<file path="src/rtl/cdb_pkg.sv">
// cdb_pkg: shared constants and types for the common data bus arbiter.
//   TAG_W, DATA_W : default tag and value widths of a broadcast
//   NUM_UNITS     : number of functional-unit result ports
//   UNIT_*        : requester index of each functional unit
//   unit_idx_t    : requester index / priority pointer type
package cdb_pkg;

    localparam int TAG_W     = 5;
    localparam int DATA_W    = 32;
    localparam int NUM_UNITS = 5;

    typedef logic [2:0] unit_idx_t;

    localparam unit_idx_t UNIT_ADD   = 3'd0;
    localparam unit_idx_t UNIT_LOGIC = 3'd1;
    localparam unit_idx_t UNIT_MUL   = 3'd2;
    localparam unit_idx_t UNIT_LOAD  = 3'd3;
    localparam unit_idx_t UNIT_STORE = 3'd4;

    // Index following idx in round-robin order, wrapping the last unit to 0.
    function automatic unit_idx_t next_unit(input unit_idx_t idx);
        return (idx == unit_idx_t'(NUM_UNITS - 1)) ? unit_idx_t'(0) : idx + unit_idx_t'(1);
    endfunction

endpackage

</file>
<file path="src/rtl/cdb_rr_pick.sv">
// rr_pick: combinational 5-input round-robin selector.
//   req       : request vector, bit i = requester i
//   ptr       : highest-priority index (0..NUM_UNITS-1)
//   grant     : one-hot grant of the first requester at or after ptr (or zero)
//   winner    : index of the granted requester (0 when none)
//   any_grant : at least one request was granted
module rr_pick
    import cdb_pkg::*;
(
    input  logic [NUM_UNITS-1:0] req,
    input  unit_idx_t            ptr,
    output logic [NUM_UNITS-1:0] grant,
    output unit_idx_t            winner,
    output logic                 any_grant
);

    logic [3:0] pos;

    always_comb begin
        grant     = '0;
        winner    = '0;
        any_grant = 1'b0;
        pos       = '0;
        for (int i = 0; i < NUM_UNITS; i++) begin
            // Walk ptr, ptr+1, ... modulo NUM_UNITS; first hit wins.
            pos = {1'b0, ptr} + 4'(i);
            if (pos >= 4'(NUM_UNITS)) begin
                pos = pos - 4'(NUM_UNITS);
            end
            if (!any_grant && req[pos[2:0]]) begin
                grant[pos[2:0]] = 1'b1;
                winner          = pos[2:0];
                any_grant       = 1'b1;
            end
        end
    end

endmodule

</file>
<file path="src/rtl/cdb_arbiter.sv">
// cdb_arbiter: round-robin arbiter and output register for the common data bus.
//   clk, rst                  : clock, asynchronous active-high reset
//   in_stall                  : downstream busy, suppresses all grants
//   in_request_/in_tag_/in_val_{add,logic,mul,load,store} : unit results
//   out_grant_{...}           : combinational grant, transfer on request && grant
//   out_broadcast             : registered one-cycle pulse per transfer
//   out_tag, out_val          : registered tag/value of the last transfer
module cdb_arbiter #(
    parameter int TAG_W  = cdb_pkg::TAG_W,
    parameter int DATA_W = cdb_pkg::DATA_W
) (
    input  logic              clk,
    input  logic              rst,
    input  logic              in_stall,
    input  logic              in_request_add,
    input  logic              in_request_logic,
    input  logic              in_request_mul,
    input  logic              in_request_load,
    input  logic              in_request_store,
    input  logic [TAG_W-1:0]  in_tag_add,
    input  logic [TAG_W-1:0]  in_tag_logic,
    input  logic [TAG_W-1:0]  in_tag_mul,
    input  logic [TAG_W-1:0]  in_tag_load,
    input  logic [TAG_W-1:0]  in_tag_store,
    input  logic [DATA_W-1:0] in_val_add,
    input  logic [DATA_W-1:0] in_val_logic,
    input  logic [DATA_W-1:0] in_val_mul,
    input  logic [DATA_W-1:0] in_val_load,
    input  logic [DATA_W-1:0] in_val_store,
    output logic              out_grant_add,
    output logic              out_grant_logic,
    output logic              out_grant_mul,
    output logic              out_grant_load,
    output logic              out_grant_store,
    output logic              out_broadcast,
    output logic [TAG_W-1:0]  out_tag,
    output logic [DATA_W-1:0] out_val
);

    import cdb_pkg::*;

    logic [NUM_UNITS-1:0] req_p0;
    logic [NUM_UNITS-1:0] grant_p0;
    unit_idx_t            winner_p0;
    logic                 vld_p0;
    logic [TAG_W-1:0]     tag_arr_p0 [NUM_UNITS];
    logic [DATA_W-1:0]    val_arr_p0 [NUM_UNITS];

    unit_idx_t            ptr_p1;
    logic                 vld_p1;
    logic [TAG_W-1:0]     tag_p1;
    logic [DATA_W-1:0]    val_p1;

    // Stage 0: bundle unit ports, gate with stall/reset, round-robin select.
    // Gating with rst keeps grants low during reset so no requester
    // believes its result was consumed by a void transfer.
    assign req_p0 = {in_request_store, in_request_load, in_request_mul,
                     in_request_logic, in_request_add} & {NUM_UNITS{!in_stall && !rst}};

    assign tag_arr_p0[UNIT_ADD]   = in_tag_add;
    assign tag_arr_p0[UNIT_LOGIC] = in_tag_logic;
    assign tag_arr_p0[UNIT_MUL]   = in_tag_mul;
    assign tag_arr_p0[UNIT_LOAD]  = in_tag_load;
    assign tag_arr_p0[UNIT_STORE] = in_tag_store;

    assign val_arr_p0[UNIT_ADD]   = in_val_add;
    assign val_arr_p0[UNIT_LOGIC] = in_val_logic;
    assign val_arr_p0[UNIT_MUL]   = in_val_mul;
    assign val_arr_p0[UNIT_LOAD]  = in_val_load;
    assign val_arr_p0[UNIT_STORE] = in_val_store;

    rr_pick u_rr_pick (
        .req       (req_p0),
        .ptr       (ptr_p1),
        .grant     (grant_p0),
        .winner    (winner_p0),
        .any_grant (vld_p0)
    );

    assign out_grant_add   = grant_p0[UNIT_ADD];
    assign out_grant_logic = grant_p0[UNIT_LOGIC];
    assign out_grant_mul   = grant_p0[UNIT_MUL];
    assign out_grant_load  = grant_p0[UNIT_LOAD];
    assign out_grant_store = grant_p0[UNIT_STORE];

    // Stage 1: broadcast register and priority pointer.
    always_ff @(posedge clk or posedge rst) begin
        if (rst) begin
            ptr_p1 <= '0;
            vld_p1 <= 1'b0;
            tag_p1 <= '0;
            val_p1 <= '0;
        end else begin
            vld_p1 <= vld_p0;
            if (vld_p0) begin
                ptr_p1 <= next_unit(winner_p0);
                tag_p1 <= tag_arr_p0[winner_p0];
                val_p1 <= val_arr_p0[winner_p0];
            end
        end
    end

    assign out_broadcast = vld_p1;
    assign out_tag       = tag_p1;
    assign out_val       = val_p1;

endmodule

</file>
<file path="config.mk">
export PLATFORM = ihp-sg13g2
export DESIGN_NAME = cdb_arbiter
export DESIGN_NICKNAME = d
export VERILOG_FILES = /design/src/rtl/cdb_pkg.sv /design/src/rtl/cdb_rr_pick.sv /design/src/rtl/cdb_arbiter.sv
export SDC_FILE = /design/constraint.sdc
export NUM_CORES = 1
export LEC_CHECK = 0
export BUFFER_PORTS_ARGS = -buffer_cell sg13g2_buf_1
export CAP_MARGIN = 0
export CELL_PAD_IN_SITES_DETAIL_PLACEMENT = 2
export CELL_PAD_IN_SITES_GLOBAL_PLACEMENT = 2
export CORE_MARGIN = 35
export CORE_UTILIZATION = 31
export CTS_CLUSTER_SIZE = 8
export DETAILED_ROUTE_END_ITERATION = 10
export PLACE_DENSITY_LB_ADDON = 0.1
export SYNTH_ARGS = -nofsm -noshare
export SYNTH_HDL_FRONTEND = slang
export SYNTH_SLANG_ARGS = --single-unit
</file>
<file path="constraint.sdc">
create_clock -name clk -period 5.5 [get_ports clk]
set_clock_uncertainty 0.1 [all_clocks]
set_input_delay 0.825 -clock clk [delete_from_list [all_inputs] [get_ports clk]]
set_output_delay 0.825 -clock clk [all_outputs]
set_load 0.01 [all_outputs]
</file>
<file path="ihp-sg13g2_excerpts/config.mk">
# Some lines of ihp-sg13g2/config.mk
# The design's config.mk overrides what is set with ?=.
export DONT_USE_CELLS += \
sg13g2_lgcp_1 \
sg13g2_sighold \
sg13g2_slgcp_1 \
sg13g2_dfrbp_2
export IO_PLACER_V ?= Metal2
export IO_PLACER_H ?= Metal3
export CORE_MARGIN ?= 17.5
export PLACE_DENSITY ?= 0.65
export MIN_ROUTING_LAYER    ?= Metal2
export MAX_ROUTING_LAYER    ?= Metal5
</file>
<file path="ihp-sg13g2_excerpts/tech.lef">
# Some lines of ihp-sg13g2/lef/sg13g2_tech.lef
LAYER Metal1
  TYPE ROUTING ;
  DIRECTION HORIZONTAL ;
  PITCH 0.42 ;
  WIDTH 0.16 ;
END Metal1
LAYER Metal2
  TYPE ROUTING ;
  DIRECTION VERTICAL ;
  PITCH 0.48 ;
  WIDTH 0.20 ;
END Metal2
LAYER Metal3
  TYPE ROUTING ;
  DIRECTION HORIZONTAL ;
  PITCH 0.42 ;
  WIDTH 0.20 ;
END Metal3
LAYER Metal4
  TYPE ROUTING ;
  DIRECTION VERTICAL ;
  PITCH 0.48 ;
  WIDTH 0.20 ;
END Metal4
LAYER Metal5
  TYPE ROUTING ;
  DIRECTION HORIZONTAL ;
  PITCH 0.42 ;
  WIDTH 0.20 ;
END Metal5
# Some lines of ihp-sg13g2/lef/sg13g2_stdcell.lef
SITE CoreSite
  CLASS CORE ;
  SIZE 0.48 BY 3.78 ;
END CoreSite
</file>
<file path="ihp-sg13g2_excerpts/setRC.tcl">
# Some lines of ihp-sg13g2/setRC.tcl
# kohm/um and pF/um, for estimates until the routed wires are extracted.
set_layer_rc -layer Metal2 -resistance 2.53519E-03 -capacitance 1.69121E-04
set_layer_rc -layer Metal3 -resistance 1.54329E-03 -capacitance 1.82832E-04
set_layer_rc -layer Metal4 -resistance 6.31424E-04 -capacitance 1.66454E-04
set_layer_rc -layer Metal5 -resistance 6.84051E-04 -capacitance 8.57431E-05
set_wire_rc -signal -resistance 2.07259E-03 -capacitance 1.73072E-04
set_wire_rc -clock -resistance 2.48603E-03 -capacitance 1.44812E-04
</file>
<file path="ihp-sg13g2_excerpts/cells.lib">
/* Excerpt of the cell library that the flow read, with its values unchanged. It holds, for a
   selection of cell families, the type with the most instances after synthesis of run 1. It also
   covers part of the worst setup path after layout of run 1. Some of that path's arcs have their
   delay table, with only the index points near the path's slews and loads. Where several tables fit
   an arc's edges, the slowest sets its delay; tables that set no delay on this path are left out.
   Other cells, attributes and tables are omitted. */
/* ihp-sg13g2/lib/sg13g2_stdcell_typ_1p20V_25C.lib */
library (sg13g2_stdcell_typ_1p20V_25C) {
  delay_model : table_lookup;
  capacitive_load_unit (1,pf);
  leakage_power_unit : "1pW";
  time_unit : "1ns";
  voltage_unit : "1V";
  nom_temperature : 25;
  nom_voltage : 1.2;
  operating_conditions (sg13g2_stdcell_typ_1p20V_25C) {
    process : 1;
    temperature : 25;
    voltage : 1.2;
  }
  lu_table_template (TIMING_DELAY_7x7ds1) {
    variable_1 : input_net_transition;
    variable_2 : total_output_net_capacitance;
  }
  cell (sg13g2_a221oi_1) {
    area : 14.5152;
    pin (Y) {
      direction : "output";
      function : "!((A1*A2)+(B1*B2)+C1)";
      timing () {
        related_pin : "A1";
        timing_sense : negative_unate;
        timing_type : combinational;
        when : "(A2 * !B1 * !B2 * !C1)";
        cell_fall (TIMING_DELAY_7x7ds1) {
          index_1 ("0.0186, 0.0966, 0.174");
          index_2 ("0.001, 0.0234, 0.039");
          values ( \
            "0.0513112, 0.151401, 0.216943", \
            "0.0874307, 0.193523, 0.25923", \
            "0.111719, 0.232021, 0.300224" \
          );
        }
      }
    }
    pin (A1) {
      direction : "input";
      capacitance : 0.00296655;
    }
    pin (A2) {
      direction : "input";
      capacitance : 0.00300247;
    }
    pin (B1) {
      direction : "input";
      capacitance : 0.00292453;
    }
    pin (B2) {
      direction : "input";
      capacitance : 0.00302059;
    }
    pin (C1) {
      direction : "input";
      capacitance : 0.0028559;
    }
  }
  cell (sg13g2_a22oi_1) {
    area : 10.8486;
    cell_leakage_power : 138.865;
    pin (Y) {
      direction : "output";
      function : "!((A1*A2)+(B1*B2))";
    }
    pin (A1) {
      direction : "input";
      capacitance : 0.00310361;
    }
    pin (A2) {
      direction : "input";
      capacitance : 0.00309569;
    }
    pin (B1) {
      direction : "input";
      capacitance : 0.00303787;
    }
    pin (B2) {
      direction : "input";
      capacitance : 0.00301539;
    }
  }
  cell (sg13g2_and2_1) {
    area : 9.072;
    pin (X) {
      direction : "output";
      function : "(A*B)";
      timing () {
        related_pin : "A";
        timing_sense : positive_unate;
        timing_type : combinational;
        cell_rise (TIMING_DELAY_7x7ds1) {
          index_1 ("0.3294, 0.6408, 1.263");
          index_2 ("0.001, 0.0234, 0.039");
          values ( \
            "0.149466, 0.222967, 0.266575", \
            "0.189275, 0.270038, 0.31354", \
            "0.24278, 0.336912, 0.380839" \
          );
        }
      }
    }
    pin (A) {
      direction : "input";
      capacitance : 0.00254256;
    }
    pin (B) {
      direction : "input";
      capacitance : 0.00253612;
    }
  }
  cell (sg13g2_buf_8) {
    area : 23.5872;
    cell_leakage_power : 692.69;
    pin (X) {
      direction : "output";
      function : "A";
    }
    pin (A) {
      direction : "input";
      capacitance : 0.00856578;
    }
  }
  cell (sg13g2_dfrbpq_1) {
    area : 48.9888;
    cell_leakage_power : 510.516;
    pin (Q) {
      direction : "output";
      function : "IQ";
    }
    pin (CLK) {
      direction : "input";
      capacitance : 0.00276968;
    }
    pin (D) {
      direction : "input";
      capacitance : 0.00141962;
    }
    pin (RESET_B) {
      direction : "input";
      capacitance : 0.00508666;
    }
    ff (IQ,IQN) {
      clear : "RESET_B'";
      clocked_on : "CLK";
      next_state : "D";
    }
  }
  cell (sg13g2_mux4_1) {
    area : 38.1024;
    cell_leakage_power : 464.975;
    pin (X) {
      direction : "output";
      function : "(A0*(!S0*!S1))+(A1*(S0*!S1))+(A2*(!S0*S1))+(A3*(S0*S1))";
    }
    pin (A0) {
      direction : "input";
      capacitance : 0.0027824;
    }
    pin (A1) {
      direction : "input";
      capacitance : 0.00275974;
    }
    pin (A2) {
      direction : "input";
      capacitance : 0.00278105;
    }
    pin (A3) {
      direction : "input";
      capacitance : 0.00284281;
    }
    pin (S0) {
      direction : "input";
      capacitance : 0.00824878;
    }
    pin (S1) {
      direction : "input";
      capacitance : 0.00501805;
    }
  }
  cell (sg13g2_nand2_1) {
    area : 7.2576;
    cell_leakage_power : 81.2456;
    pin (Y) {
      direction : "output";
      function : "!(A*B)";
      timing () {
        related_pin : "B";
        timing_sense : negative_unate;
        timing_type : combinational;
        cell_fall (TIMING_DELAY_7x7ds1) {
          index_1 ("0.0966, 0.174, 0.3294");
          index_2 ("0.001, 0.0234");
          values ( \
            "0.0596944, 0.16506", \
            "0.0739712, 0.196359", \
            "0.0923331, 0.247586" \
          );
        }
      }
    }
    pin (A) {
      direction : "input";
      capacitance : 0.00288593;
    }
    pin (B) {
      direction : "input";
      capacitance : 0.00297812;
    }
  }
  cell (sg13g2_nor2_2) {
    area : 10.8864;
    pin (Y) {
      direction : "output";
      function : "!(A+B)";
      timing () {
        related_pin : "B";
        timing_sense : negative_unate;
        timing_type : combinational;
        cell_rise (TIMING_DELAY_7x7ds1) {
          index_1 ("0.0186, 0.0966, 0.174");
          index_2 ("0.001, 0.0234, 0.039");
          values ( \
            "0.0310609, 0.0993172, 0.144975", \
            "0.0515849, 0.133242, 0.179925", \
            "0.062146, 0.161613, 0.212425" \
          );
        }
      }
    }
    pin (A) {
      direction : "input";
      capacitance : 0.00580332;
    }
    pin (B) {
      direction : "input";
      capacitance : 0.00560432;
    }
  }
  cell (sg13g2_o21ai_1) {
    area : 9.072;
    pin (Y) {
      direction : "output";
      function : "!((A1+A2)*B1)";
      timing () {
        related_pin : "A2";
        timing_sense : negative_unate;
        timing_type : combinational;
        cell_rise (TIMING_DELAY_7x7ds1) {
          index_1 ("0.0186, 0.0966, 0.174");
          index_2 ("0.001, 0.0234");
          values ( \
            "0.0584838, 0.216364", \
            "0.0878974, 0.251992", \
            "0.108542, 0.286795" \
          );
        }
      }
    }
    pin (A1) {
      direction : "input";
      capacitance : 0.00337155;
    }
    pin (A2) {
      direction : "input";
      capacitance : 0.0033406;
    }
    pin (B1) {
      direction : "input";
      capacitance : 0.00320963;
    }
  }
}
</file>
# ---- Yosys cells after proc, flatten, opt, wreduce, memory -nomap -nowiden
# Index checks and enable logic that the tools add are counted.
dict set report totals {
  out_inout_bits 43
  in_bits 193
  regBits 41
}
dict set report op_classes {
  muxes 47
  add_sub_neg 10
  n_bitwise 6
  n_lt_le_gt_ge 16
  n_reduce_logical 16
  n_eq_ne 1
}
# cell n
set ops {}
lappend ops {{32-bit binary-select mux with 3-bit select} 1}
lappend ops {{32-bit two-way mux} 2}
lappend ops {{5-bit two-way mux} 7}
lappend ops {{3-bit two-way mux} 11}
lappend ops {{3-bit by 4-bit less-than comparator with 1-bit output, second input constant} 5}
lappend ops {{5-bit OR} 4}
lappend ops {{4-bit by 3-bit greater-or-equal comparator with 1-bit output, second input constant} 4}
lappend ops {{1-bit binary-select mux with 3-bit select} 5}
lappend ops {{5-bit binary-select mux with 3-bit select} 1}
lappend ops {{1-bit demux with 3-bit select} 5}
lappend ops {{3-bit by 1-bit greater-or-equal comparator with 1-bit output, second input constant} 5}
lappend ops {{1-bit two-way mux} 15}
lappend ops {{3-bit subtractor, second input constant} 5}
lappend ops {{1-bit logical AND} 10}
lappend ops {{3-bit by 2-bit adder with 4-bit output, second input constant} 2}
lappend ops {{1-bit logical NOT} 6}
lappend ops {{5-bit bitwise AND} 1}
lappend ops {{3-bit by 1-bit adder with 4-bit output, second input constant} 1}
lappend ops {{3-bit by 3-bit adder with 4-bit output, second input constant} 1}
lappend ops {{4-bit greater-or-equal comparator, second input constant} 1}
lappend ops {{3-bit NOT with 4-bit output} 1}
lappend ops {{3-bit by 1-bit adder with 3-bit output, second input constant} 1}
lappend ops {{3-bit equality test, second input constant} 1}
lappend ops {{3-bit greater-or-equal comparator, second input constant} 1}

# ---- Logic depth before layout (Yosys ltp)
# Gate-level depths: netlist of run 1.
dict set report logic_depth {
  depth_word 22
  mapped_depth 16
  mapped_depth_nobuf 10
}

# ---- Modules after synthesis
# A second synthesis of run 1 with hierarchy kept.
dict set report hier_totals {
  hier_cells 526
  area_unflattened_um2 8017.2
}
# mod seq_area_each_um2 area_per_inst_um2 n_inst cells_each
set by_module_without_submodules {}
lappend by_module_without_submodules {cdb_arbiter 2008.5 6247.0 1 355}
lappend by_module_without_submodules {rr_pick 0.0 1770.2 1 171}

# ---- Worst setup path after synthesis of run 1
# OpenSTA, ideal clock, no wires.
dict set report synth_path {
  path_type {input -> output}
  from {input port in_stall}
  to {output port out_grant_logic}
  path_slack_ps 2426
  t_arrival_ps 2149
  stages 11
  required_ps 4575
  path_cell_list {nor2_2 buf_8 nand3_1 a22oi_1 and2_1 buf_4 mux2_1 a221oi_1 buf_4 buf_4 and2_1}
}
dict set report synth_via {
  elab_chain_len 18
  word_cells_on_any_way 34
  cone_classes {19 x mux; 5 x bitwise; 10 x reduce/logical}
}
# element line_no
set synth_rtl {}
lappend synth_rtl {{from (decl)} cdb_arbiter.sv:14} ;# input logic in_stall,
lappend synth_rtl {{1-bit logical NOT (*)} cdb_arbiter.sv:58} ;# in_request_logic, in_request_add} & {NUM_UNITS{!in_stall && !rst}};
lappend synth_rtl {{1-bit logical AND (*)} cdb_arbiter.sv:58}
lappend synth_rtl {{5-bit bitwise AND (*)} cdb_arbiter.sv:58}
lappend synth_rtl {{1-bit binary-select mux with 3-bit select} cdb_rr_pick.sv:30} ;# if (!any_grant && req[pos[2:0]]) begin
lappend synth_rtl {{1-bit two-way mux (implied by the code)} cdb_rr_pick.sv:30}
lappend synth_rtl {{1-bit two-way mux} cdb_rr_pick.sv:30}
lappend synth_rtl {{1-bit logical NOT} cdb_rr_pick.sv:30}
lappend synth_rtl {{1-bit logical AND} cdb_rr_pick.sv:30}
lappend synth_rtl {{(+2 left out)} --}
lappend synth_rtl {{1-bit logical AND} cdb_rr_pick.sv:30}
lappend synth_rtl {{1-bit two-way mux} cdb_rr_pick.sv:30}
lappend synth_rtl {{1-bit logical NOT} cdb_rr_pick.sv:30}
lappend synth_rtl {{1-bit logical AND} cdb_rr_pick.sv:30}
lappend synth_rtl {{1-bit two-way mux} cdb_rr_pick.sv:30}
lappend synth_rtl {{1-bit logical NOT} cdb_rr_pick.sv:30}
lappend synth_rtl {{1-bit logical AND} cdb_rr_pick.sv:30}
lappend synth_rtl {{5-bit two-way mux (*)} cdb_rr_pick.sv:30}
lappend synth_rtl {{to (decl)} cdb_arbiter.sv:31} ;# output logic out_grant_logic,
# Every way passes the cells marked *; elsewhere a longest branch is shown, timed or not. The select of a mux whose other input is x is not followed.

# ---- Worst setup path after layout of run 1
dict set report layout_path {
  from {input port rst}
  to {output port out_grant_logic}
}
dict set report layout_via {
  elab_chain_len 18
  word_cells_on_any_way 34
  cone_classes {19 x mux; 5 x bitwise; 10 x reduce/logical}
}
# element line_no
set layout_rtl {}
lappend layout_rtl {{from (decl)} cdb_arbiter.sv:13} ;# input logic rst,
lappend layout_rtl {{1-bit logical NOT (no source line) (*)} --}
lappend layout_rtl {{1-bit logical AND (*)} cdb_arbiter.sv:58}
lappend layout_rtl {{5-bit bitwise AND (*)} cdb_arbiter.sv:58}
lappend layout_rtl {{1-bit binary-select mux with 3-bit select} cdb_rr_pick.sv:30}
lappend layout_rtl {{1-bit two-way mux (implied by the code)} cdb_rr_pick.sv:30}
lappend layout_rtl {{1-bit two-way mux} cdb_rr_pick.sv:30}
lappend layout_rtl {{1-bit logical NOT} cdb_rr_pick.sv:30}
lappend layout_rtl {{1-bit logical AND} cdb_rr_pick.sv:30}
lappend layout_rtl {{(+2 left out)} --}
lappend layout_rtl {{1-bit logical AND} cdb_rr_pick.sv:30}
lappend layout_rtl {{1-bit two-way mux} cdb_rr_pick.sv:30}
lappend layout_rtl {{1-bit logical NOT} cdb_rr_pick.sv:30}
lappend layout_rtl {{1-bit logical AND} cdb_rr_pick.sv:30}
lappend layout_rtl {{1-bit two-way mux} cdb_rr_pick.sv:30}
lappend layout_rtl {{1-bit logical NOT} cdb_rr_pick.sv:30}
lappend layout_rtl {{1-bit logical AND} cdb_rr_pick.sv:30}
lappend layout_rtl {{5-bit two-way mux (*)} cdb_rr_pick.sv:30}
# Marks and branches as above.

# ---- Cells and area after synthesis of run 1, for the excerpt's cell types
# lib_cell n area_um2
set synth_cells_by_type {}
lappend synth_cells_by_type {nand2_1 50 362.9}
lappend synth_cells_by_type {a22oi_1 48 520.7}
lappend synth_cells_by_type {dfrbpq_1 41 2008.5}
lappend synth_cells_by_type {mux4_1 37 1409.8}
lappend synth_cells_by_type {buf_8 22 518.9}
lappend synth_cells_by_type {o21ai_1 13 117.9}
lappend synth_cells_by_type {a221oi_1 7 101.6}
lappend synth_cells_by_type {and2_1 6 54.4}
lappend synth_cells_by_type {nor2_2 2 21.8}
lappend synth_cells_by_type {{other types (27)} 153 1799.9}
lappend synth_cells_by_type {{all cells} 379 6916.5}

# ---- Cell delays on the worst setup path of the routed design of run 1
# With extracted wires. A load is pins plus wire; the timer also models wire resistance, so a delay can differ from the table's value at that load.
dict set report layout_launch {
  path_type {input -> output}
  input_arrival_ns 0.8250
}
# lib_cell arc edge_in_out wire_delay_in_ns in_slew_ns output_load_pF cell_delay_ns
set layout_arcs {}
lappend layout_arcs {buf_1 {A -> X} {fall -> fall} 0.0001 0.0001 0.0128 0.0738}
lappend layout_arcs {nor2_2 {B -> Y} {fall -> rise} 0.0001 0.0477 0.0171 0.0913}
lappend layout_arcs {buf_1 {A -> X} {rise -> rise} 0.0001 0.0889 0.0406 0.1934}
lappend layout_arcs {buf_1 {A -> X} {rise -> rise} 0.0011 0.1704 0.0292 0.1857}
lappend layout_arcs {nand2_1 {B -> Y} {rise -> fall} 0.0004 0.1254 0.0082 0.1009}
lappend layout_arcs {a221oi_1 {A2 -> Y} {fall -> rise} 0.0001 0.0784 0.0249 0.3552}
lappend layout_arcs {and2_1 {A -> X} {rise -> rise} 0.0004 0.3631 0.0108 0.1862}
lappend layout_arcs {a221oi_1 {A1 -> Y} {rise -> fall} 0.0001 0.0635 0.0047 0.0894}
lappend layout_arcs {o21ai_1 {A2 -> Y} {fall -> rise} 0.0000 0.0803 0.0070 0.1257}
lappend layout_arcs {buf_1 {A -> X} {rise -> rise} 0.0001 0.1085 0.0706 0.2825}
lappend layout_arcs {buf_1 {A -> X} {rise -> rise} 0.0028 0.2913 0.0760 0.3408}
lappend layout_arcs {and2_1 {B -> X} {rise -> rise} 0.0004 0.3130 0.0030 0.1567}
lappend layout_arcs {buf_1 {A -> X} {rise -> rise} 0.0000 0.0341 0.0207 0.1138}
dict set report layout_path_end {
  t_arrival_ns 3.1266
  required_ns 4.5750
  path_slack_ns 1.4484
}

==> results of run 1 <==
## routing by layer
layer | share of wire (%) | GRT usage [%] | wire, um
Metal2 | 56 | 19.3 | 15500
Metal3 | 42 | 11.2 | 11500
Metal4 | 1.7 | 0 | 473
Metal5 | 0 | 0 | 0
## how the worst max path moves through the flow
stage	startpoint	endpoint	slack (ns)
after floorplan	in_stall	out_grant_logic	2.43
after global placement	rst	out_grant_logic	1.60
after detailed placement	rst	out_grant_logic	1.49
after CTS	rst	out_grant_logic	1.49
after global routing	rst	out_grant_logic	1.27
final	rst	out_grant_logic	1.45
## per-stage QoR
step           hold slack [ns]  std cells
2_1_floorplan            0.238        379
3_3_place_gp             0.225        620
3_5_place_dp             0.230        620
4_1_cts                  0.240        636
5_1_grt                  0.261        636
6_report                 0.237        636
## worst reg2reg max path, delay by kind of cell, from the launching register on
kind	cells	stage delay [ns]
mux	2	0.36
flops	1	0.27
simple gates	3	0.30
compound gates	3	0.68
buf+inv	6	1.36
## layout make-up
| cell class | count | share of cell area [%] |
|---|---|---|
| Sequential cell | 41 | 24.4 |
| Inverter | 9 | 0.684 |
| Clock buffer | 9 | 2.58 |
| Clock inverter | 7 | 0.463 |
| Timing Repair Buffer | 285 | 25.2 |
| Multi-Input combinational cell | 285 | 46.7 |
## sequential cells by signal (all words and copies together) (netlist names)
| name | flops |
|---|---|
| out_val | 32 |
| ptr_p1 | 3 |
| out_broadcast | 1 |
| out_tag | 5 |
## cell families after synthesis
logic type             after synthesis  synth area share, %
flip-flops                          41                 29.0
AND/OR/NAND/NOR                    157                 19.9
multiplexers                        45                 22.5
buffers and inverters               53                 15.5
XOR/XNOR                             2                0.420
AO/OA/AOI/OAI                       81                 12.7
## layout by cell type, fill, tap and decap left out, drive strengths merged
| cell type | netlist | final |
|---|---|---|
| nor2b | 7 | 7 |
| nor4 | 4 | 4 |
| and3 | 7 | 7 |
| or2 | 2 | 2 |
| nand3b | 2 | 2 |
| nand4 | 1 | 1 |
| a221oi | 7 | 7 |
| nand2b | 6 | 6 |
| inv | 9 | 16 |
| a21oi | 8 | 8 |
| nor2 | 14 | 14 |
| nand2 | 53 | 53 |
| nand3 | 48 | 48 |
| dfrbpq | 41 | 41 |
| and2 | 7 | 7 |
| nor3 | 6 | 6 |
| a21o | 5 | 5 |
| mux4 | 37 | 37 |
| o21ai | 13 | 13 |
| mux2 | 8 | 8 |
| xnor2 | 2 | 2 |
| a22oi | 48 | 48 |
| buf | 44 | 294 |
==> metrics.yaml, run 1 <==
synth_area_per_cell_um2: 18.3
ys_seq_area_share_pct: 29.0
grt_max_degree: 9
cts_setup_buffers: 0
hp-start: "out_val[4]"
cts_root_buf: "buf_8"
syn_to_final_growth_pct: 18.9
grt_pass1_wl_mm: 38.5
crit_cells: 13
start_util_pct: 32.3
via_count: 3992
syn_area_um2: 6920
hp-class: "register to register"
syn_nets: 572
end_kind: "primary output"
die_h_um: 219
yosys-top-cells-count: "50 x nand2_1, 48 x a22oi_1, 48 x nand3_1, 41 x dfrbpq_1, 37 x mux4_1"
cts_max_path_buffers: 2
max_clock_freq_mhz: 247
portBuffers: 235
pre_cts_ws_ns: 1.49
regArea_um2: 2010
grt_pass1_vias: 4551
critPathLaunchType: "input port"
finish.utilization_pct: 38.3
yosys_most_used_dff: "dfrbpq_1"
rows: 38
wl_mm: 27.4
multiInputGateArea_um2: 3840
synth_top_cell_area_share_pct: 29.0
hold_viol: 0
yosys-top-cells-area: "dfrbpq_1 29%, mux4_1 20%, a22oi_1 7.5%"
syn_inst: 379
nWellTaps: 0
fin_area_um2: 8220
min_path_cells: 2
clk_pin_slew_ns: 0.03
ios: 236
cpMostUsedCell: "buf_1"
tightest_slew_ns: 0.366
yosysTopAreaCell: "dfrbpq_1"
synth-seq-cells: 41
wl_per_cell_um: 43.1
drv_fanout: 0
insertion_delay_ns: 0.17
dieArea_um2: 48100
finalCriticalPeriod_ns: 4.05
drtIter0Drc: 234
crit_family: "buffers and inverters"
cpMaxStageDelayCell: "a221oi_1"
cts_resized: 0
rsz0062_at_grt: "no"
r2r_start: "ptr_p1[0]"
final_nets: 824
fin_setup_tns_ns: 0
cts_tree: "done"
gp_congestion: 0.619
slew_headroom_pct: 85.4
min_period_over_period_pct: 73.7
crit_type: "input port to primary output"
first_pass_iters: 4
h-tree-depth: 3
ff2ff_setup_slack_ns: 2.30
yosysUniqueCellTypes: 36
whs_endpoint: "out_val[4]"
coreArea_um2: 21400
gr-total-overflow: 0
crit_chain: "buf_1, nor2_2, buf_1, buf_1, nand2_1, a221oi_1, and2_1, a221oi_1, o21ai_1, buf_1, buf_1, and2_1, buf_1"
numCtsBuffers: 9
cp.buffers_inverters: 6
cp.required_ns: 4.58
postCtsHoldBufs: 0
viasPerCell: 6.28
fillers: 1545
place_area_um2: 7970
track_usage_pct: 7.42
drive_gt1_share_pct: 3.30
setup_ws_ns: 1.45
outcome: "finished clean"
slowest_delay_ns: 0.36
dpl.hpwl_mm: 24.4
cts_sinks: 41
yosysWarnings: 1
slew_violations: 0
setup_viol_count_final: 0
synth_most_common_cell: "nand2_1"
die_x_um: 219
final_antenna_net_count: 0
antenna_cells: 0
grt_antenna_before_repair: 0
cp_data_arrival_time_ns: 3.13
r2r_cells: 14
reg2reg_to: "out_val[6]"
drc: 0
drv_cap: 0
cp_max_fo: 8
Power of run 1 is left out: the tool's default activity adds up to more than one toggle a clock period on the data nets, which glitch-free logic cannot reach.
==> run 2, diff against run 1 <==
--- a/config.mk
+++ b/config.mk
@@ -5,12 +5,13 @@
 export SDC_FILE = /design/constraint.sdc
 export NUM_CORES = 1
 export LEC_CHECK = 0
+export ABC_AREA = 1
 export BUFFER_PORTS_ARGS = -buffer_cell sg13g2_buf_1
 export CAP_MARGIN = 0
 export CELL_PAD_IN_SITES_DETAIL_PLACEMENT = 2
 export CELL_PAD_IN_SITES_GLOBAL_PLACEMENT = 2
 export CORE_MARGIN = 35
-export CORE_UTILIZATION = 31
+export CORE_UTILIZATION = 26
 export CTS_CLUSTER_SIZE = 8
 export DETAILED_ROUTE_END_ITERATION = 10
 export PLACE_DENSITY_LB_ADDON = 0.1
==> constraint.sdc (replaced) <==
create_clock -name clk -period 3.8 [get_ports clk]
set_clock_uncertainty 0.1 [all_clocks]
set_input_delay 0.57 -clock clk [delete_from_list [all_inputs] [get_ports clk]]
set_output_delay 0.57 -clock clk [all_outputs]
set_load 0.01 [all_outputs]
==> run 2 against run 1 <==
  * First-iteration DRC count fell by 23%
  * Clock-buffer cell count did not move
  * Global-route usage rose by 0.50 points
  * Sequential share of layout area fell by 2.1 points
  * Worst hold slack got worse by 0.036 ns
  * Wire length rose by 22%
  * Non-clock buffer count rose by 25
  * Flip-flop and latch count did not move
  * Final cell count rose by 42%
  * Core utilization fell by 5.1 points
  * Setup slack got worse by 0.90 ns
  * Highest routed layer unchanged
==> metrics.yaml, run 2 <==
drtIter0Drc: 180  # -23%
final_nets: 1090  # +32%
rsz0062_at_grt: "no"
h-tree-depth: 3  # unchanged
synth_most_common_cell: "nand3_1"
cp_data_arrival_time_ns: 2.58  # -0.55 ns
tightest_slew_ns: 0.336  # -0.0300 ns
grt_max_degree: 9  # unchanged
cts_max_path_buffers: 2  # unchanged
max_clock_freq_mhz: 308
dp.cells: 886  # +43%
dieArea_um2: 55900  # +16%
track_usage_pct: 7.92  # +0.50 points
start_util_pct: 26.7  # -5.6 points
hp-class: "register to register"
rows: 43  # +13%
gr-total-overflow: 0  # unchanged
drc: 0  # unchanged
finalNonFillerCells: 902  # +42%
ios: 236  # unchanged
yosysUniqueCellTypes: 25  # -31%
grt_pass1_vias: 6045  # +33%
final_cell_mix: "310 x buf_1, 203 x nand3_1, 127 x nand2_1, 79 x a21oi_1, 64 x nor2_1"
wl_mm: 33.4  # +22%
hold_slack_ns: 0.201  # -0.0362 ns
synth-seq-cells: 41  # unchanged
finalCriticalPeriod_ns: 3.25
yosysWarnings: 1  # unchanged
postCtsHoldBufs: 0  # unchanged
crit_type: "register to primary output"
coreArea_um2: 27000  # +26%
cts_tree: "done"
viasPerCell: 5.79  # -7.7%
ff2ff_setup_slack_ns: 0.83  # -1.47 ns
yosys-top-cells-area: "dfrbpq_1 28%, nand3_1 26%, nand2_1 13%"
largest_register_ffs: 32  # unchanged
cp_max_fo: 8  # unchanged
critPathLaunchType: "register"
syn_area_um2: 7200  # +4.0%
min_period_over_period_pct: 85.6
yosysTopAreaCell: "dfrbpq_1"
fin_setup_tns_ns: 0  # unchanged
cts_setup_buffers: 0  # unchanged
synth_top_cell_area_share_pct: 27.9  # -1.1 points
syn_inst: 630  # +66%
portBuffers: 235  # unchanged
regArea_um2: 2010  # unchanged
ys_seq_area_share_pct: 27.9  # -1.1 points
cp.required_ns: 3.13  # -1.45 ns
drive_gt1_share_pct: 2.33  # -0.97 points
grt_pass1_wl_mm: 48.1  # +25%
via_count: 5223  # +31%
die_x_um: 236  # +7.7%
slew_violations: 0  # unchanged
synth_area_per_cell_um2: 11.4  # -37%
syn_nets: 823  # +44%
cts_root_buf: "buf_8"
final_antenna_net_count: 0  # unchanged
multiInputGateArea_um2: 4330  # +13%
yosys_most_used_dff: "dfrbpq_1"
fillers: 2114  # +37%
syn_to_final_growth_pct: 24.8
insertion_delay_ns: 0.18  # about the same
end_kind: "primary output"
cts_resized: 0  # unchanged
first_pass_iters: 4  # unchanged
clk_pin_slew_ns: 0.03  # about the same
layout_commonest_cell: "buf_1"
setup_viol_count_final: 0  # unchanged
dpl.hpwl_mm: 29.8  # +22%
yosys-top-cells-count: "203 x nand3_1, 127 x nand2_1, 79 x a21oi_1, 64 x nor2_1, 41 x dfrbpq_1"
grt_antenna_before_repair: 0  # unchanged
wl_per_cell_um: 37.1  # -14%
slew_headroom_pct: 86.6  # +1.2 points
drv_cap: 0  # unchanged
outcome: "finished clean"
hold_viol: 0  # unchanged
numCtsBuffers: 9  # unchanged
nWellTaps: 0  # unchanged
gp_congestion: 0.581  # -6.3%
die_h_um: 236  # +7.7%
antenna_cells: 0  # unchanged
cts_sinks: 41  # unchanged
drv_fanout: 0  # unchanged
==> run 2: layout make-up <==
cell class | count | area share, %
Clock buffer | 9 | 2.36
Inverter | 26 | 1.62
Multi-Input combinational cell | 509 | 48.2
Clock inverter | 7 | 0.424
Timing Repair Buffer | 310 | 25.1
Sequential cell | 41 | 22.4
==> run 2: worst max-delay path, stage by stage, from the launching register on <==
cell	delay [ns]
dfrbpq_1	0.26
buf_1	0.16
xor2_1	0.15
buf_1	0.20
nand3_1	0.16
a21oi_2	0.14
nand2_2	0.09
a21oi_2	0.13
nand2_1	0.07
nor2b_1	0.07
nand3_1	0.29
nand2_2	0.12
buf_1	0.21
inv_1	0.09
nor2_1	0.11
buf_1	0.16
==> run 2: cells by family after synthesis <==
group	count (synthesis)	share of synthesized area, %
flops	41	27.9
compound gates	93	12.1
simple gates	414	47.7
xor+xnor	2	0.403
buf+inv	80	12.0
==> run 2: path summary, 6_finish.rpt <==
| path | from | endpoint | cells after the start |
|---|---|---|---|
| min reg2reg | out_val[15] | out_val[15] | 2 |
| min | out_val[15] | out_val[15] | 2 |
| max | ptr_p1[2] | out_grant_logic | 15 |
| max reg2reg | ptr_p1[2] | out_val[26] | 17 |
| min in group asynchronous | rst | out_tag[4] | 2 |
| max in group asynchronous | rst | out_tag[0] | 5 |
==> run 2: per-layer routing <==
layer / routed length [um] / vias to the layer above / share of wire (%) / GRT usage [%]
Metal5: 0 / - / 0 / 0
Metal4: 164 / 0 / 0.49 / 0
Metal3: 15100 / 40 / 45 / 13.0
Metal2: 18200 / 2470 / 54 / 19.3
Metal1: - / 2713 / - / -
==> run 2: stage by stage <==
step,instance area (um2),utilization [%],setup WS (ns)
after detailed placement,8730,32.3,0.670
after global placement,8730,32.3,0.859
after CTS,8980,33.3,0.516
after floorplan,7200,-,1.36
after global routing,8980,33.3,0.238
final,8980,33.3,0.549
Power of run 2 is left out for the same reason.
==> run 3, diff against run 2 <==
==> constraint.sdc (replaced) <==
create_clock -name clk -period 3.8 [get_ports clk]
set_clock_uncertainty 0.1 [all_clocks]
set_input_delay 0.57 -clock clk [delete_from_list [all_inputs] [get_ports clk]]
set_output_delay 0.57 -clock clk [all_outputs]
set_load 0.02 [all_outputs]
==> run 3 against run 2 <==
  * Die area did not move
  * Sequential share of layout area about the same
  * Non-clock buffer count grew 2
  * Critical path depth is 1 higher
  * Via count up 1.2%
  * Maximum frequency is 3.4% higher
  * Clock-buffer cell count stayed put
  * Critical endpoint unchanged
  * Setup slack improved by 0.11 ns
  * Wire length up 1.1%
  * Worst hold slack improved by 0.0050 ns
==> metrics.yaml, run 3 (synthesis results as in run 2) <==
insertion_delay_ns: 0.18  # about the same
slew_headroom_pct: 87.4  # +0.80 points
antenna_cells: 0  # unchanged
syn_to_final_growth_pct: 25.0
gr-total-overflow: 0  # unchanged
slew_violations: 0  # unchanged
numCtsBuffers: 9  # unchanged
ios: 236  # unchanged
hp-class: "register to register"
h-tree-depth: 3  # unchanged
rows: 43  # unchanged
max_clock_freq_mhz: 318  # +3.4%
cts_setup_buffers: 0  # unchanged
drc: 0  # unchanged
tightest_slew_ns: 0.316  # -0.0200 ns
cts_resized: 0  # unchanged
drv_cap: 0  # unchanged
coreArea_um2: 27000  # unchanged
rsz0062_at_grt: "no"
drive_gt1_share_pct: 2.43  # +0.11 points
start_util_pct: 26.7  # unchanged
final_antenna_net_count: 0  # unchanged
nWellTaps: 0  # unchanged
largest_register_ffs: 32  # unchanged
wl_metal4_um: 805  # +390%
die_x_um: 236  # unchanged
metal2Wirelength_mm: 17.7  # -2.7%
die_h_um: 236  # unchanged
dieArea_um2: 55900  # unchanged
final_cell_mix: "311 x buf_1, 203 x nand3_1, 127 x nand2_1, 79 x a21oi_1, 64 x nor2_1"
layout_commonest_cell: "buf_1"
critPathLaunchType: "register"
dpl.hpwl_mm: 30.2  # +1.5%
via_count: 5284  # +1.2%
grt_antenna_before_repair: 0  # unchanged
crit_type: "register to primary output"
cp.required_ns: 3.13  # about the same
metal3_length_mm: 15.3  # +1.4%
first_pass_iters: 4  # unchanged
cts_max_path_buffers: 2  # unchanged
fin_setup_tns_ns: 0  # unchanged
end_kind: "primary output"
gp_congestion: 0.583  # +0.47%
outcome: "finished clean"
grt_max_degree: 9  # unchanged
drtIter0Drc: 224  # +24%
grt_pass1_vias: 6012  # -0.55%
postCtsHoldBufs: 0  # unchanged
grt_pass1_wl_mm: 48.6  # +1.0%
wl_mm: 33.8  # +1.1%
portBuffers: 235  # unchanged
setup_viol_count_final: 0  # unchanged
clk_pin_slew_ns: 0.03  # about the same
wl_per_cell_um: 37.4  # +0.86%
drv_fanout: 0  # unchanged
cts_sinks: 41  # unchanged
min_period_over_period_pct: 82.7  # -2.8 points
cts_root_buf: "buf_8"
hold_viol: 0  # unchanged
finalCriticalPeriod_ns: 3.14  # -0.108 ns
viasPerCell: 5.85  # +0.94%
final_nets: 1092  # +0.18%
cp_max_fo: 8  # unchanged
track_usage_pct: 8.01  # +0.086 points
cp_data_arrival_time_ns: 2.47  # -0.11 ns
cts_tree: "done"
==> run 3: metal layers <==
| metal | share of wire (%) | up-vias | track usage [%] |
|---|---|---|---|
| Metal1 | - | 2716 | - |
| Metal3 | 45 | 67 | 13.1 |
| Metal2 | 52 | 2499 | 19.5 |
| Metal4 | 2.4 | 2 | 0 |
| Metal5 | 0.021 | - | 0 |
==> run 3: critical path, cell delays in order, from the launching register on <==
cell	delay, ns
dfrbpq_1	0.21
buf_1	0.17
xor2_1	0.21
buf_1	0.19
nand2_1	0.10
nand2_1	0.06
nand3_1	0.17
nand3_1	0.14
nor2_1	0.08
nand2_1	0.04
nand2_1	0.08
nor2_1	0.11
inv_1	0.05
nor2_1	0.06
nand2_1	0.27
nor2_1	0.17
buf_1	0.18
==> run 3: metrics by stage <==
step | instance area [um2] | hold slack [ns] | utilization (%) | instances | worst slack (ns)
final | 9000 | 0.206 | 33.3 | 904 | 0.657
after global routing | 9000 | 0.222 | 33.3 | 904 | 0.328
after CTS | 9000 | 0.207 | 33.3 | 904 | 0.617
after detailed placement | 8750 | 0.196 | 32.4 | 888 | 0.705
after global placement | 8750 | 0.194 | 32.4 | 888 | 0.815
after floorplan | 7200 | 0.241 | - | 630 | 1.30
==> run 3: cell type report <==
cell class                      instances  area (um2)
Fill cell                            2128       18000
Multi-Input combinational cell        509        4330
Clock buffer                            9         212
Sequential cell                        41        2010
Inverter                               26         145
Clock inverter                          7        38.1
Timing Repair Buffer                  312        2270
==> run 3: final timing paths <==
kind / from / to / slack [ns] / cells after the start
max reg2reg: ptr_p1[2] / out_tag[0] / 0.73 / 21
max: ptr_p1[2] / out_grant_logic / 0.66 / 16
min reg2reg: out_tag[3] / out_tag[3] / 0.21 / 2
max in group asynchronous: rst / out_tag[2] / 2.17 / 5
min: out_tag[3] / out_tag[3] / 0.21 / 2
min in group asynchronous: rst / out_val[31] / 0.63 / 2
Power of run 3 is left out for the same reason.
